<file path="src/rtl/muldiv_pkg.sv">
// muldiv_pkg: op encodings, FSM state constants and op-decode helpers for muldiv_iter_unit
package muldiv_pkg;
  localparam logic [1:0] OP_MULT  = 2'b00;
  localparam logic [1:0] OP_MULTU = 2'b01;
  localparam logic [1:0] OP_DIV   = 2'b10;
  localparam logic [1:0] OP_DIVU  = 2'b11;
  localparam logic [1:0] ST_IDLE  = 2'd0;
  localparam logic [1:0] ST_CALC  = 2'd1;
  localparam logic [1:0] ST_FIX   = 2'd2;
  function automatic logic is_div(input logic [1:0] op);
    return op[1];
  endfunction
  function automatic logic is_signed_op(input logic [1:0] op);
    return ~op[0];
  endfunction
endpackage

</file>
<file path="src/rtl/muldiv_div_step.sv">
// muldiv_div_step: one combinational restoring-division step (shift in dividend bit, trial subtract)
module muldiv_div_step #(
  parameter int W = 32
) (
  input  logic [W-1:0] rem_i,
  input  logic         bit_i,
  input  logic [W-1:0] dvsr_i,
  output logic [W-1:0] rem_o,
  output logic         q_o
);
  logic [W:0] t;
  always_comb begin
    t = {rem_i, bit_i};
    q_o = t >= {1'b0, dvsr_i};
    rem_o = q_o ? W'(t - {1'b0, dvsr_i}) : t[W-1:0];
  end
endmodule

</file>
<file path="src/rtl/muldiv_iter_unit.sv">
// muldiv_iter_unit: iterative MULT/MULTU/DIV/DIVU with HI/LO, one bit per cycle.
// Optional MULDIV_EARLY_TERM_EN ends multiplies once the remaining multiplier is zero.
module muldiv_iter_unit
  import muldiv_pkg::*;
#(
  parameter int WIDTH = 32
) (
  input  logic             clk,
  input  logic             reset,
  input  logic             start,
  input  logic [1:0]       op,
  input  logic [WIDTH-1:0] rs_val,
  input  logic [WIDTH-1:0] rt_val,
  input  logic             mthi,
  input  logic             mtlo,
  output logic             busy,
  output logic             done,
  output logic             div_zero,
  output logic [WIDTH-1:0] hi_out,
  output logic [WIDTH-1:0] lo_out
);
  localparam int CNT_W = $clog2(WIDTH);
  logic [1:0] st_q, st_d, op_q, op_d;
  logic sa_q, sa_d, sb_q, sb_d, done_q, done_d, dz_q, dz_d;
  logic [CNT_W-1:0] cnt_q, cnt_d;
  logic [2*WIDTH-1:0] acc_q, acc_d, b_q, b_d, prod;
  logic [WIDTH-1:0] m_q, m_d, hi_q, hi_d, lo_q, lo_d;
  logic [WIDTH-1:0] rs_mag, rt_mag, rem_n, quo, rem;
  logic q_n, sgn_rs, sgn_rt, dz_start, last;
  assign sgn_rs = is_signed_op(op) & rs_val[WIDTH-1];
  assign sgn_rt = is_signed_op(op) & rt_val[WIDTH-1];
  assign rs_mag = sgn_rs ? -rs_val : rs_val;
  assign rt_mag = sgn_rt ? -rt_val : rt_val;
  assign dz_start = start && is_div(op) && rt_val == '0;
  assign prod = (sa_q ^ sb_q) ? -acc_q : acc_q;
  assign quo = (sa_q ^ sb_q) ? -m_q : m_q;
  assign rem = sa_q ? -acc_q[WIDTH-1:0] : acc_q[WIDTH-1:0];
`ifdef MULDIV_EARLY_TERM_EN
  assign last = cnt_q == '0 || (!is_div(op_q) && (m_q >> 1) == '0);
`else
  assign last = cnt_q == '0;
`endif
  // Divide reuses acc_q[WIDTH-1:0] as the partial remainder and m_q as dividend/quotient shifter
  muldiv_div_step #(.W(WIDTH)) u_step (
    .rem_i (acc_q[WIDTH-1:0]),
    .bit_i (m_q[WIDTH-1]),
    .dvsr_i(b_q[WIDTH-1:0]),
    .rem_o (rem_n),
    .q_o   (q_n)
  );
  always_comb begin
    st_d = st_q;
    op_d = op_q;
    sa_d = sa_q;
    sb_d = sb_q;
    cnt_d = cnt_q;
    acc_d = acc_q;
    b_d = b_q;
    m_d = m_q;
    hi_d = hi_q;
    lo_d = lo_q;
    done_d = 1'b0;
    dz_d = dz_q;
    case (st_q)
      ST_IDLE: begin
        hi_d = mthi ? rs_val : hi_q;
        lo_d = mtlo ? rs_val : lo_q;
        if (start) begin
          dz_d = dz_start;
          done_d = dz_start;
        end
        if (start && !dz_start) begin
          op_d = op;
          sa_d = sgn_rs;
          sb_d = sgn_rt;
          cnt_d = CNT_W'(WIDTH - 1);
          acc_d = '0;
          b_d = (2*WIDTH)'(is_div(op) ? rt_mag : rs_mag);
          m_d = is_div(op) ? rs_mag : rt_mag;
          st_d = ST_CALC;
        end
      end
      ST_CALC: begin
        acc_d = is_div(op_q) ? (2*WIDTH)'(rem_n) : (m_q[0] ? acc_q + b_q : acc_q);
        b_d = is_div(op_q) ? b_q : b_q << 1;
        m_d = is_div(op_q) ? {m_q[WIDTH-2:0], q_n} : m_q >> 1;
        cnt_d = cnt_q - CNT_W'(1);
        st_d = last ? ST_FIX : ST_CALC;
      end
      ST_FIX: begin
        hi_d = is_div(op_q) ? rem : prod[2*WIDTH-1:WIDTH];
        lo_d = is_div(op_q) ? quo : prod[WIDTH-1:0];
        done_d = 1'b1;
        st_d = ST_IDLE;
      end
      default: st_d = ST_IDLE;
    endcase
  end
  always_ff @(posedge clk) begin
    if (!reset) begin
      st_q <= ST_IDLE;
      op_q <= '0;
      sa_q <= 1'b0;
      sb_q <= 1'b0;
      cnt_q <= '0;
      acc_q <= '0;
      b_q <= '0;
      m_q <= '0;
      hi_q <= '0;
      lo_q <= '0;
      done_q <= 1'b0;
      dz_q <= 1'b0;
    end else begin
      st_q <= st_d;
      op_q <= op_d;
      sa_q <= sa_d;
      sb_q <= sb_d;
      cnt_q <= cnt_d;
      acc_q <= acc_d;
      b_q <= b_d;
      m_q <= m_d;
      hi_q <= hi_d;
      lo_q <= lo_d;
      done_q <= done_d;
      dz_q <= dz_d;
    end
  end
  assign busy = st_q != ST_IDLE;
  assign done = done_q;
  assign div_zero = dz_q;
  assign hi_out = hi_q;
  assign lo_out = lo_q;
endmodule

</file>
<file path="config.mk">
export PLATFORM = ihp-sg13g2
export DESIGN_NAME = muldiv_iter_unit
export DESIGN_NICKNAME = d
export VERILOG_FILES = /design/src/rtl/muldiv_pkg.sv /design/src/rtl/muldiv_div_step.sv /design/src/rtl/muldiv_iter_unit.sv
export SDC_FILE = /design/constraint.sdc
export NUM_CORES = 1
export LEC_CHECK = 0
export CAP_MARGIN = 20
export CORE_MARGIN = 22
export CORE_UTILIZATION = 60
export DETAILED_ROUTE_END_ITERATION = 12
export DONT_BUFFER_PORTS = 1
export HOLD_SLACK_MARGIN = 0.1
export MAX_ROUTING_LAYER = Metal4
export PLACE_DENSITY_LB_ADDON = 0.05
export SYNTH_ARGS = -nofsm -noshare
export SYNTH_HDL_FRONTEND = slang
export SYNTH_SLANG_ARGS = --single-unit
</file>
<file path="constraint.sdc">
create_clock -name clk -period 2.8 [get_ports clk]
set_input_delay 0.14 -clock clk [delete_from_list [all_inputs] [get_ports clk]]
set_output_delay 0.14 -clock clk [all_outputs]
set_load 0.01 [all_outputs]
</file>
==> results of run 1 <==
[timing repair]
| item | 4_1_cts | 5_1_grt |
|---|---|---|
| resized for setup | 28 | 91 |
| setup endpoints to repair | 29 | 67 |
| setup buffers | 84 | 69 |
| endpoints found under the hold margin | 109 | 1 |
| hold buffers | 46 | 1 |
| pin swaps | 29 | 117 |
[area by class of cell]
class	count	share of cell area [%]
Timing Repair Buffer	796	14.2
Clock inverter	1	0.0229
Clock buffer	41	3.50
Tie cell	236	3.60
Multi-Input combinational cell	2477	53.1
Sequential cell	236	24.4
Inverter	107	1.23
[report_power, final]
part           internal [mW]  total (mW)  switching, mW
Sequential              4.86        5.06          0.204
Clock                   1.90        3.02           1.12
Combinational           1.29        3.12           1.83
[per-layer routing]
| metal | up-vias | wire length (microns) | part of all wire (%) |
|---|---|---|---|
| Metal5 | - | 0 | 0 |
| Metal4 | 0 | 12500 | 10 |
| Metal3 | 1670 | 54400 | 45 |
| Metal2 | 11800 | 53400 | 44 |
| Metal1 | 12200 | - | - |
[placed cells by master, fill, tap and decap left out, types with 45 or more instances in the layout]
cell           netlist  final
buf_1              360    652
nor2_1             405    385
o21ai_1            323    323
a21oi_1            290    269
nand2_1            259    250
tiehi                1    236
dfrbpq_1           236    225
xnor2_1            214    214
a221oi_1           150    150
xor2_1             127    127
nor3_1             131    120
inv_1              107    106
nor2b_1             77     75
and2_1              78     74
buf_2               57     72
a22oi_1             71     71
or2_1               68     67
nand3_1             60     60
dlygate4sd3_1        0     47
nand2b_1            46     45
[synthesized netlist by cell type (16+ instances only)]
cell	count	share of area [%]
a21oi_1	290	6.4
o21ai_1	323	7.1
xnor2_1	214	7.6
nand2b_1	46	1.0
nor2b_1	77	1.7
xor2_1	127	4.5
dfrbpq_1	236	28
nor4_1	17	0.45
a21o_1	42	1.3
or2_1	68	1.5
a22oi_1	71	1.9
nand3_1	60	1.3
buf_1	360	6.4
buf_4	30	1.1
nor2_1	405	7.2
nor3_1	131	2.9
buf_8	16	0.92
mux2_1	28	1.2
buf_2	57	1.3
and2_1	78	1.7
inv_1	107	1.4
a221oi_1	150	5.3
nand2_1	259	4.6
[per-stage QoR]
| stage | instances | power [mW] | setup slack, ns | utilization (%) |
|---|---|---|---|---|
| after detailed placement | 3660 | 7.75 | -0.158 | 64.8 |
| final | 3894 | 11.2 | -0.251 | 70.8 |
| after floorplan | 3520 | 6.97 | 0.00620 | - |
| after CTS | 3832 | 10.9 | -0.00215 | 69.5 |
| after global placement | 3660 | 7.67 | -0.0905 | 64.8 |
| after global routing | 3894 | 11.6 | -0.382 | 70.8 |
[cell families after synthesis]
logic type             synth area share [%]
AND/OR/NAND/NOR                        25.1
flip-flops                             28.2
buffers and inverters                  11.1
XOR/XNOR                               12.1
other                                0.0177
AO/OA/AOI/OAI                          22.2
multiplexers                           1.24
[worst max path at each step]
| stage | startpoint | to | slack, ns |
|---|---|---|---|
| floorplan | rt_val[1] | acc_q[14] | 0.006 |
| global placement | rt_val[1] | b_q[15] | -0.09 |
| detailed placement | rt_val[1] | b_q[7] | -0.16 |
| CTS | b_q[0] | acc_q[56] | -0.002 |
| global route | acc_q[0] | acc_q[3] | -0.38 |
| finish | acc_q[0] | acc_q[56] | -0.25 |
[state kept, by name (all words and copies together) (netlist names)]
register	cells
m_q	32
acc_q	64
lo_out	32
sa_q	1
op_q	1
div_zero	1
st_q	2
b_q	64
done	1
cnt_q	5
sb_q	1
hi_out	32
[tightest hold or removal path, delay by kind of cell]
family / cells / cell delay, ns
AND/OR/NAND/NOR: 2 / 0.11
AO/OA/AOI/OAI: 2 / 0.12
==> flow_summary.ini, run 1 <==
[outcome]
status = finished, violations left
violations = negative setup slack

[synthesis]
syn_area_per_cell_sq_um = 12.5
ys_seq_area_share_pct = 28.2
yosys_most_used_dff = dfrbpq_1
synth_cells = 3285
synth_warnings = 1
synth_area_sq_um = 41000
ys_ff_latch = 236
synth.distinct_cells = 40

[place]
io_buffers = 0
place_area_sq_um = 43500
gp_congestion = 0.780
dp_hpwl_mm = 92.1

[die]
tap-cell-count = 0
die_h_microns = 305
coreArea_sq_um = 67100
io_pins = 138
start_util_pct = 61.1
dieArea_sq_um = 93300
die_x_microns = 305
fp-row-count = 68

[min_path]
holdPathStages = 4
hp-class = in -> reg
min_to = b_q[3]
min_from = op[1]

[route]
wirelength_mm = 120
routed-via-count = 25700
drtPass1Iterations = 6
drtAntennaViolNets = 0
wire_per_inst_microns = 30.9
drcViolationCount = 0
viasPerCell = 6.60
drtIter0Drc = 2493

[global_route]
grt_pass1_wl_mm = 176
track_usage_pct = 22.5
first_global_vias = 24000
use_metal2_pct = 37.8
grt_busiest_layer = Metal2
grt_max_degree = 53
grt_overflow = 0
antenna_found_initial = 0
metal3_usage_pct = 26.5
grtUsagemetal4_pct = 2.14

[clock_tree]
htree_levels = 3
clk_path_buf_depth = 3
clockRootBuffer = buf_8
cts_buffers = 39
clock-sinks = 236
clk_latency_ns = 0.33
clkTransAtPathRegs_ns = 0.03
tritoncts = done

[setup_path]
start_kind = flip-flop
r2r-end = acc_q[56]
worst_ep_arrival_time_ns = 3.22
critical_path_required_ns = 2.97
crit_type = reg -> reg
cp_top_family = compound AO/OA/AOI/OAI gates
endpoint_kind = flip-flop
r2r_slack_ns = -0.25
critPathMostFrequentCell = o21ai_1
cp_num_buf_inv = 7
cp.depth = 25
path_max_fanout = 5
reg2reg_depth = 25
cp_slowest_stage_delay_ns = 0.22
timing.rr.start = acc_q[0]
critPathSlowestCell = a221oi_1

[sta]
timing.hold.ws_ns = 0.105
final_max_slew_viol_count = 0
rsz0062_at_grt = yes
setup_tns_ns = -5.47
period_needed_ns = 3.05
worst_pin_slew_ns = 0.537
hold_viol_final = 0
max_freq_mhz = 328
maxSlewHeadroom_pct = 78.6
fin_skew_ns = 0.0210
drv_fanout = 0
fin_crit_sh_pct = 109
setup_viol = 53
setup_ws_ns = -0.251

[power_and_ir_drop]
powerDensity_nw_per_um2 = 236
p_leak_nw = 1480
vdd_drop_max_mv = 6.02

[final_layout]
seq_area_sq_um = 11600
stdcell_area_sq_um = 47500
multi_input_area_sq_um = 25300
drive_above_1_share_pct = 6.60
area_growth_pct = 15.9
fin_nets = 3964
fill_cells = 3319
num_antenna_cells = 0

[job]
drv_cap = 0
No activity file was read; power rests on OpenSTA's default activity.
==> run 2, diff against run 1 <==
--- a/config.mk
+++ b/config.mk
@@ -7,7 +7,7 @@
 export LEC_CHECK = 0
 export CAP_MARGIN = 20
 export CORE_MARGIN = 22
-export CORE_UTILIZATION = 60
+export CORE_UTILIZATION = 30
 export DETAILED_ROUTE_END_ITERATION = 12
 export DONT_BUFFER_PORTS = 1
 export HOLD_SLACK_MARGIN = 0.1
==> constraint.sdc (replaced) <==
create_clock -name clk -period 3.2 [get_ports clk]
set_input_delay 0.16 -clock clk [delete_from_list [all_inputs] [get_ports clk]]
set_output_delay 0.16 -clock clk [all_outputs]
set_load 0.01 [all_outputs]
==> run 2 against run 1 <==
Against the previous run: the run now ends clean; worst setup slack gained 0.39 ns; worst hold slack lost 0.068 ns; clock power shrank 2%; power shrank 12%; sequential power shrank 12%; count of clock-buffer cells in the layout is the same.
==> flow_summary.ini, run 2 (synthesis results as in run 1) <==
[outcome]
status = completed

[clock_tree]
cts_buffers = 39
clk_path_buf_depth = 3
clk_latency_ns = 0.28
clockRootBuffer = buf_16
htree_levels = 3
clkTransAtPathRegs_ns = 0.03
tritoncts = done
clock-sinks = 236

[global_route]
first_global_vias = 23300
grt_overflow = 0
antenna_found_initial = 1
grt_max_degree = 57
track_usage_pct = 14.0
grt_pass1_wl_mm = 192

[final_layout]
layout_common_cells = nor2_1, buf_1, o21ai_1, a21oi_1, nand2_1
reg.largest.list = acc_q x64, b_q x64
final_common_cell = nor2_1
drive_above_1_share_pct = 4.51
fin_nets = 3665
fill_cells = 9282
area_growth_pct = 9.86
final_cells = 3604

[min_path]
min_to = b_q[22]
hp-class = in -> reg
holdPathStages = 2
min_from = reset

[power_and_ir_drop]
power_frac_comb_pct = 25.1
vdd_drop_max_mv = 8.68
p_leak_nw = 5780
p_sw_mw = 2.80
p_int_mw = 7.06
switching_share_pct = 28.4
pwr-share-clk_pct = 29.9
powerDensity_nw_per_um2 = 219
seq_power_share_pct = 45.0

[route]
routed-via-count = 23000
viasPerCell = 6.38
drtAntennaViolNets = 0
drtIter0Drc = 1412
drtPass1Iterations = 5
wire_per_inst_microns = 37.7
wirelength_mm = 136
drcViolationCount = 0

[setup_path]
start_kind = flip-flop
reg2reg_depth = 21
endpoint_kind = flip-flop
r2r-end = acc_q[25]
timing.rr.start = acc_q[1]
worst_ep_arrival_time_ns = 3.21
path_max_fanout = 8
r2r_slack_ns = 0.13
crit_type = reg -> reg
critical_path_required_ns = 3.34

[die]
coreArea_sq_um = 136000
io_pins = 138
tap-cell-count = 0
start_util_pct = 30.3
dieArea_sq_um = 171000
die_h_microns = 414
die_x_microns = 414
fp-row-count = 97

[place]
io_buffers = 0
dp_hpwl_mm = 110
place_ws_ns = -0.0116
dpl.cell_count = 3490
gp_congestion = 0.690

[sta]
final_max_slew_viol_count = 0
setup_viol = 0
fin_crit_sh_pct = 95.8
hold_viol_final = 0
worst_pin_slew_ns = 0.566
setup_tns_ns = 0
drv_fanout = 0
rsz0062_at_grt = yes
setup_ws_ns = 0.134
timing.hold.ws_ns = 0.0373
max_freq_mhz = 326
maxSlewHeadroom_pct = 77.4
period_needed_ns = 3.07
fin_skew_ns = 0.00899

[job]
drv_cap = 0
[run 2: cell count changes in the layout (fill, tap and decap cells not counted), moves of 5 or more]
cell,before,now
antennanp,0,9
a21oi_2,26,11
nor3_2,18,12
nor2_1,385,404
buf_8,23,7
dlygate4sd3_1,47,42
buf_2,72,39
buf_1,652,400
nor2_2,25,6
buf_16,35,41
nor3_1,120,126
a21oi_1,269,284
[run 2: per-stage QoR]
stage / area, sq um / power, mW / utilization, %
floorplan: 42700 / 6.10 / -
global placement: 42100 / 6.85 / 31.1
detailed placement: 42100 / 6.85 / 31.1
CTS: 44700 / 9.87 / 33.0
global route: 45000 / 10.3 / 33.2
finish: 45100 / 9.87 / 33.3
[run 2: timing repair]
action                     CTS  global route
hold buffers                42             0
setup endpoints to repair    2            50
setup buffers                1            17
gates resized for setup      0            43
pin swaps                    1            32
hold endpoints to repair    80             0
[run 2: power by group through the flow]
stage               logic [mW]  registers, mW  clock network, mW
floorplan                 1.77           4.33                  0
global placement          2.37           4.48                  0
detailed placement        2.37           4.48                  0
CTS                       2.44           4.45               2.98
global route              2.75           4.47               3.10
finish                    2.48           4.44               2.95
[run 2: layout make-up]
| class | instances | area [sq um] | area share, % |
|---|---|---|---|
| Antenna cell | 9 | 49.0 | 0.109 |
| Clock buffer | 41 | 1860 | 4.13 |
| Clock inverter | 1 | 10.9 | 0.0242 |
| Inverter | 107 | 584 | 1.30 |
| Multi-Input combinational cell | 2477 | 25000 | 55.5 |
| Sequential cell | 236 | 11600 | 25.7 |
| Tie cell | 236 | 1710 | 3.80 |
| Timing Repair Buffer | 497 | 4240 | 9.40 |
[run 2: worst max-delay path by stage]
stage | start | cells after the start | to | slack (ns)
CTS | acc_q[22] | 22 | acc_q[57] | 0.01
detailed placement | acc_q[8] | 20 | hi_out[31] | -0.01
global placement | acc_q[8] | 20 | hi_out[31] | 0.0004
global route | acc_q[1] | 22 | hi_out[27] | -0.14
floorplan | rt_val[1] | 26 | acc_q[14] | 0.37
finish | acc_q[1] | 21 | acc_q[25] | 0.13
[run 2: worst max-delay path, stage by stage (launching register included)]
cell,delay [ns]
dfrbpq_2,0.20
buf_1,0.14
a221oi_1,0.19
o21ai_1,0.12
o21ai_1,0.17
a221oi_1,0.17
o21ai_1,0.21
buf_8,0.13
o21ai_1,0.07
or3_1,0.18
a21oi_2,0.08
nor2b_2,0.05
a221oi_1,0.20
a21oi_1,0.11
or2_1,0.14
o21ai_1,0.15
buf_8,0.14
buf_1,0.12
buf_8,0.11
nor2_1,0.04
xnor2_1,0.09
o21ai_1,0.10
[run 2: per-layer routing]
metal	vias up	routed length, microns	GRT usage (%)
Metal2	10900	63200	21.9
Metal5	-	0	-
Metal4	0	4960	0.641
Metal1	11600	-	-
Metal3	521	67800	18.3
==> run 3, diff against run 2 <==
--- a/config.mk
+++ b/config.mk
@@ -5,6 +5,7 @@
 export SDC_FILE = /design/constraint.sdc
 export NUM_CORES = 1
 export LEC_CHECK = 0
+export ABC_AREA = 1
 export CAP_MARGIN = 20
 export CORE_MARGIN = 22
 export CORE_UTILIZATION = 30
==> run 3 against run 2 <==
Against the previous run: the flow now finishes with violations (negative setup slack); register-to-register slack worse by 0.74 ns; fmax is 19% lower; wire length is 1.1% lower; count of clock-buffer cells in the layout stayed put; core utilization is 3.0 points higher; worst setup slack worse by 0.74 ns; sequential share of layout area is 1.6 points lower; die area is 2.2% lower; critical path type unchanged.
==> flow_summary.ini, run 3 <==
[sta]
maxSlewHeadroom_pct = 75.3
rsz0062_at_grt = yes
hold_viol_final = 0
period_needed_ns = 3.80
drv_fanout = 0
fin_skew_ns = 0.0103
setup_ws_ns = -0.601
setup_viol = 203
max_freq_mhz = 263
final_max_slew_viol_count = 0
worst_pin_slew_ns = 0.621
fin_crit_sh_pct = 119

[clock_tree]
clkTransAtPathRegs_ns = 0.03
clk_latency_ns = 0.29
clk_path_buf_depth = 3
clock-sinks = 236
cts_buffers = 39
clockRootBuffer = buf_16
htree_levels = 3
tritoncts = done

[final_layout]
fin_util_pct = 36.3
final_cells = 4138
drive_above_1_share_pct = 13.1
layout_common_cells = buf_1, a21oi_1, nand2_1, nor2_1, o21ai_1
reg.largest.list = acc_q x64, b_q x64
final_common_cell = buf_1
area_growth_pct = 20.0
fin_nets = 4208
num_antenna_cells = 0

[power_and_ir_drop]
vdd_drop_max_mv = 12.0
seq_power_share_pct = 42.8
pwr-share-clk_pct = 28.6
p_leak_nw = 5460
p_sw_mw = 3.00
power_frac_comb_pct = 28.7
p_int_mw = 7.32
switching_share_pct = 29.0
powerDensity_nw_per_um2 = 215

[die]
die_h_microns = 409
coreArea_sq_um = 132000
io_pins = 138
fp-row-count = 96
tap-cell-count = 0
start_util_pct = 30.2
die_x_microns = 409
dieArea_sq_um = 167000

[route]
wire_per_inst_microns = 32.5
viasPerCell = 5.93
drtIter0Drc = 1300
drtPass1Iterations = 5
routed-via-count = 24500
drcViolationCount = 0
drtAntennaViolNets = 0
wirelength_mm = 134

[synthesis]
syn_area_per_cell_sq_um = 12.1
netlist_top_cells_count = nand2_1, a21oi_1, nor2_1
synth_area_sq_um = 40000
ys_ff_latch = 236
synth.distinct_cells = 39
synth_cells = 3301
synth_area_leaders = dfrbpq_1, a21oi_1, nand2_1, o21ai_1, nor2_1
synth_top_area_share_pct = 28.9
synth_largest_area_cell = dfrbpq_1
yosys_most_used_dff = dfrbpq_1
synth_most_common_cell = nand2_1
synth_warnings = 1
ys_seq_area_share_pct = 28.9

[job]
drv_cap = 0

[setup_path]
crit_type = reg -> reg
start_kind = flip-flop
cp_slowest_stage_delay_ns = 0.19
path_max_fanout = 4
critPathMostFrequentCell = nand2_2
endpoint_kind = flip-flop
critPathSlowestCell = dfrbpq_2
critical_path_required_ns = 3.35
worst_ep_arrival_time_ns = 3.95

[global_route]
track_usage_pct = 14.1
grt_overflow = 0
grt_max_degree = 67
antenna_found_initial = 1
grt_pass1_wl_mm = 189
first_global_vias = 24400

[outcome]
status = finished, violations left
violations = negative setup slack

[place]
dpl.cell_count = 3847
dp_hpwl_mm = 109
io_buffers = 0
gp_congestion = 0.643

[min_path]
hp-class = in -> reg
run 3: changes by cell type in the layout (fill, tap and decap cells not counted), sizes merged, moves of 37 or more:
cell and change:
a21oi +190, a221oi -124, a22oi +54, and2 -63, buf +399, dlygate4sd3 -37
inv +229, nand2 +300, nand3 +63, nor3 -111, or2 -67, xnor2 -82
xor2 -108
run 3: final cells by class:
| cell class | instances | area (sq um) |
|---|---|---|
| clock buffer | 41 | 1860 |
| clock inverter | 1 | 10.9 |
| fill | 8979 | 84400 |
| inverter | 336 | 1990 |
| multi-input combinational | 2429 | 23100 |
| sequential | 236 | 11600 |
| tie | 236 | 1710 |
| timing repair buffer | 859 | 7730 |
run 3: worst paths after layout:
kind / from / to / slack (ns) / cells past startpoint
max: acc_q[1] / hi_out[31] / -0.60 / 39
min: op[1] / b_q[25] / 0.13 / 3
max reg2reg: acc_q[1] / hi_out[31] / -0.60 / 39
min reg2reg: sb_q / sb_q / 0.32 / 2
run 3: stage by stage:
step	instance area, sq um	power, mW	worst slack [ns]	TNS (ns)	hold WS (ns)
CTS	46100	10.1	-0.582	-41.64	0.115
global placement	42700	6.91	-0.633	-74.18	0.295
global route	48000	10.8	-0.978	-100.85	0.133
detailed placement	42700	6.91	-0.700	-87.35	0.307
floorplan	42300	6.21	-0.418	-16.69	0.277
finish	48000	10.3	-0.601	-38.55	0.133
run 3: critical path: cells and delay by family (launching register included):
kind	cells	cell delay [ns]
and+or+nand+nor	34	3.00
buffers and inverters	3	0.27
DFF	1	0.19
AOI/OAI and AO/OA	2	0.20
run 3: what timing repair did:
action,4_1_cts,5_1_grt
setup buffers,163,159
gates resized for setup,52,274
hold buffers,5,0
hold endpoints to repair,69,0
endpoints found under the setup margin,189,218
pin swaps,21,70
run 3: per-layer routing:
metal	routed length, microns	track usage, %
Metal4	5760	0.545
Metal5	0	-
Metal3	63100	17.3
Metal2	65600	23.5
run 3: logic make-up after synthesis:
group | after synthesis | synth area share [%]
simple gates | 1264 | 25.0
compound gates | 1014 | 24.6
buf+inv | 635 | 16.0
flops | 236 | 28.9
xor+xnor | 151 | 5.48
other cells | 1 | 0.0181
run 3: power groups by stage:
stage	logic, mW	clock network (mW)	registers [mW]
after floorplan	1.87	0	4.33
after global placement	2.46	0	4.45
after detailed placement	2.46	0	4.45
after CTS	2.72	2.98	4.42
after global routing	3.27	3.11	4.44
final	2.96	2.95	4.42
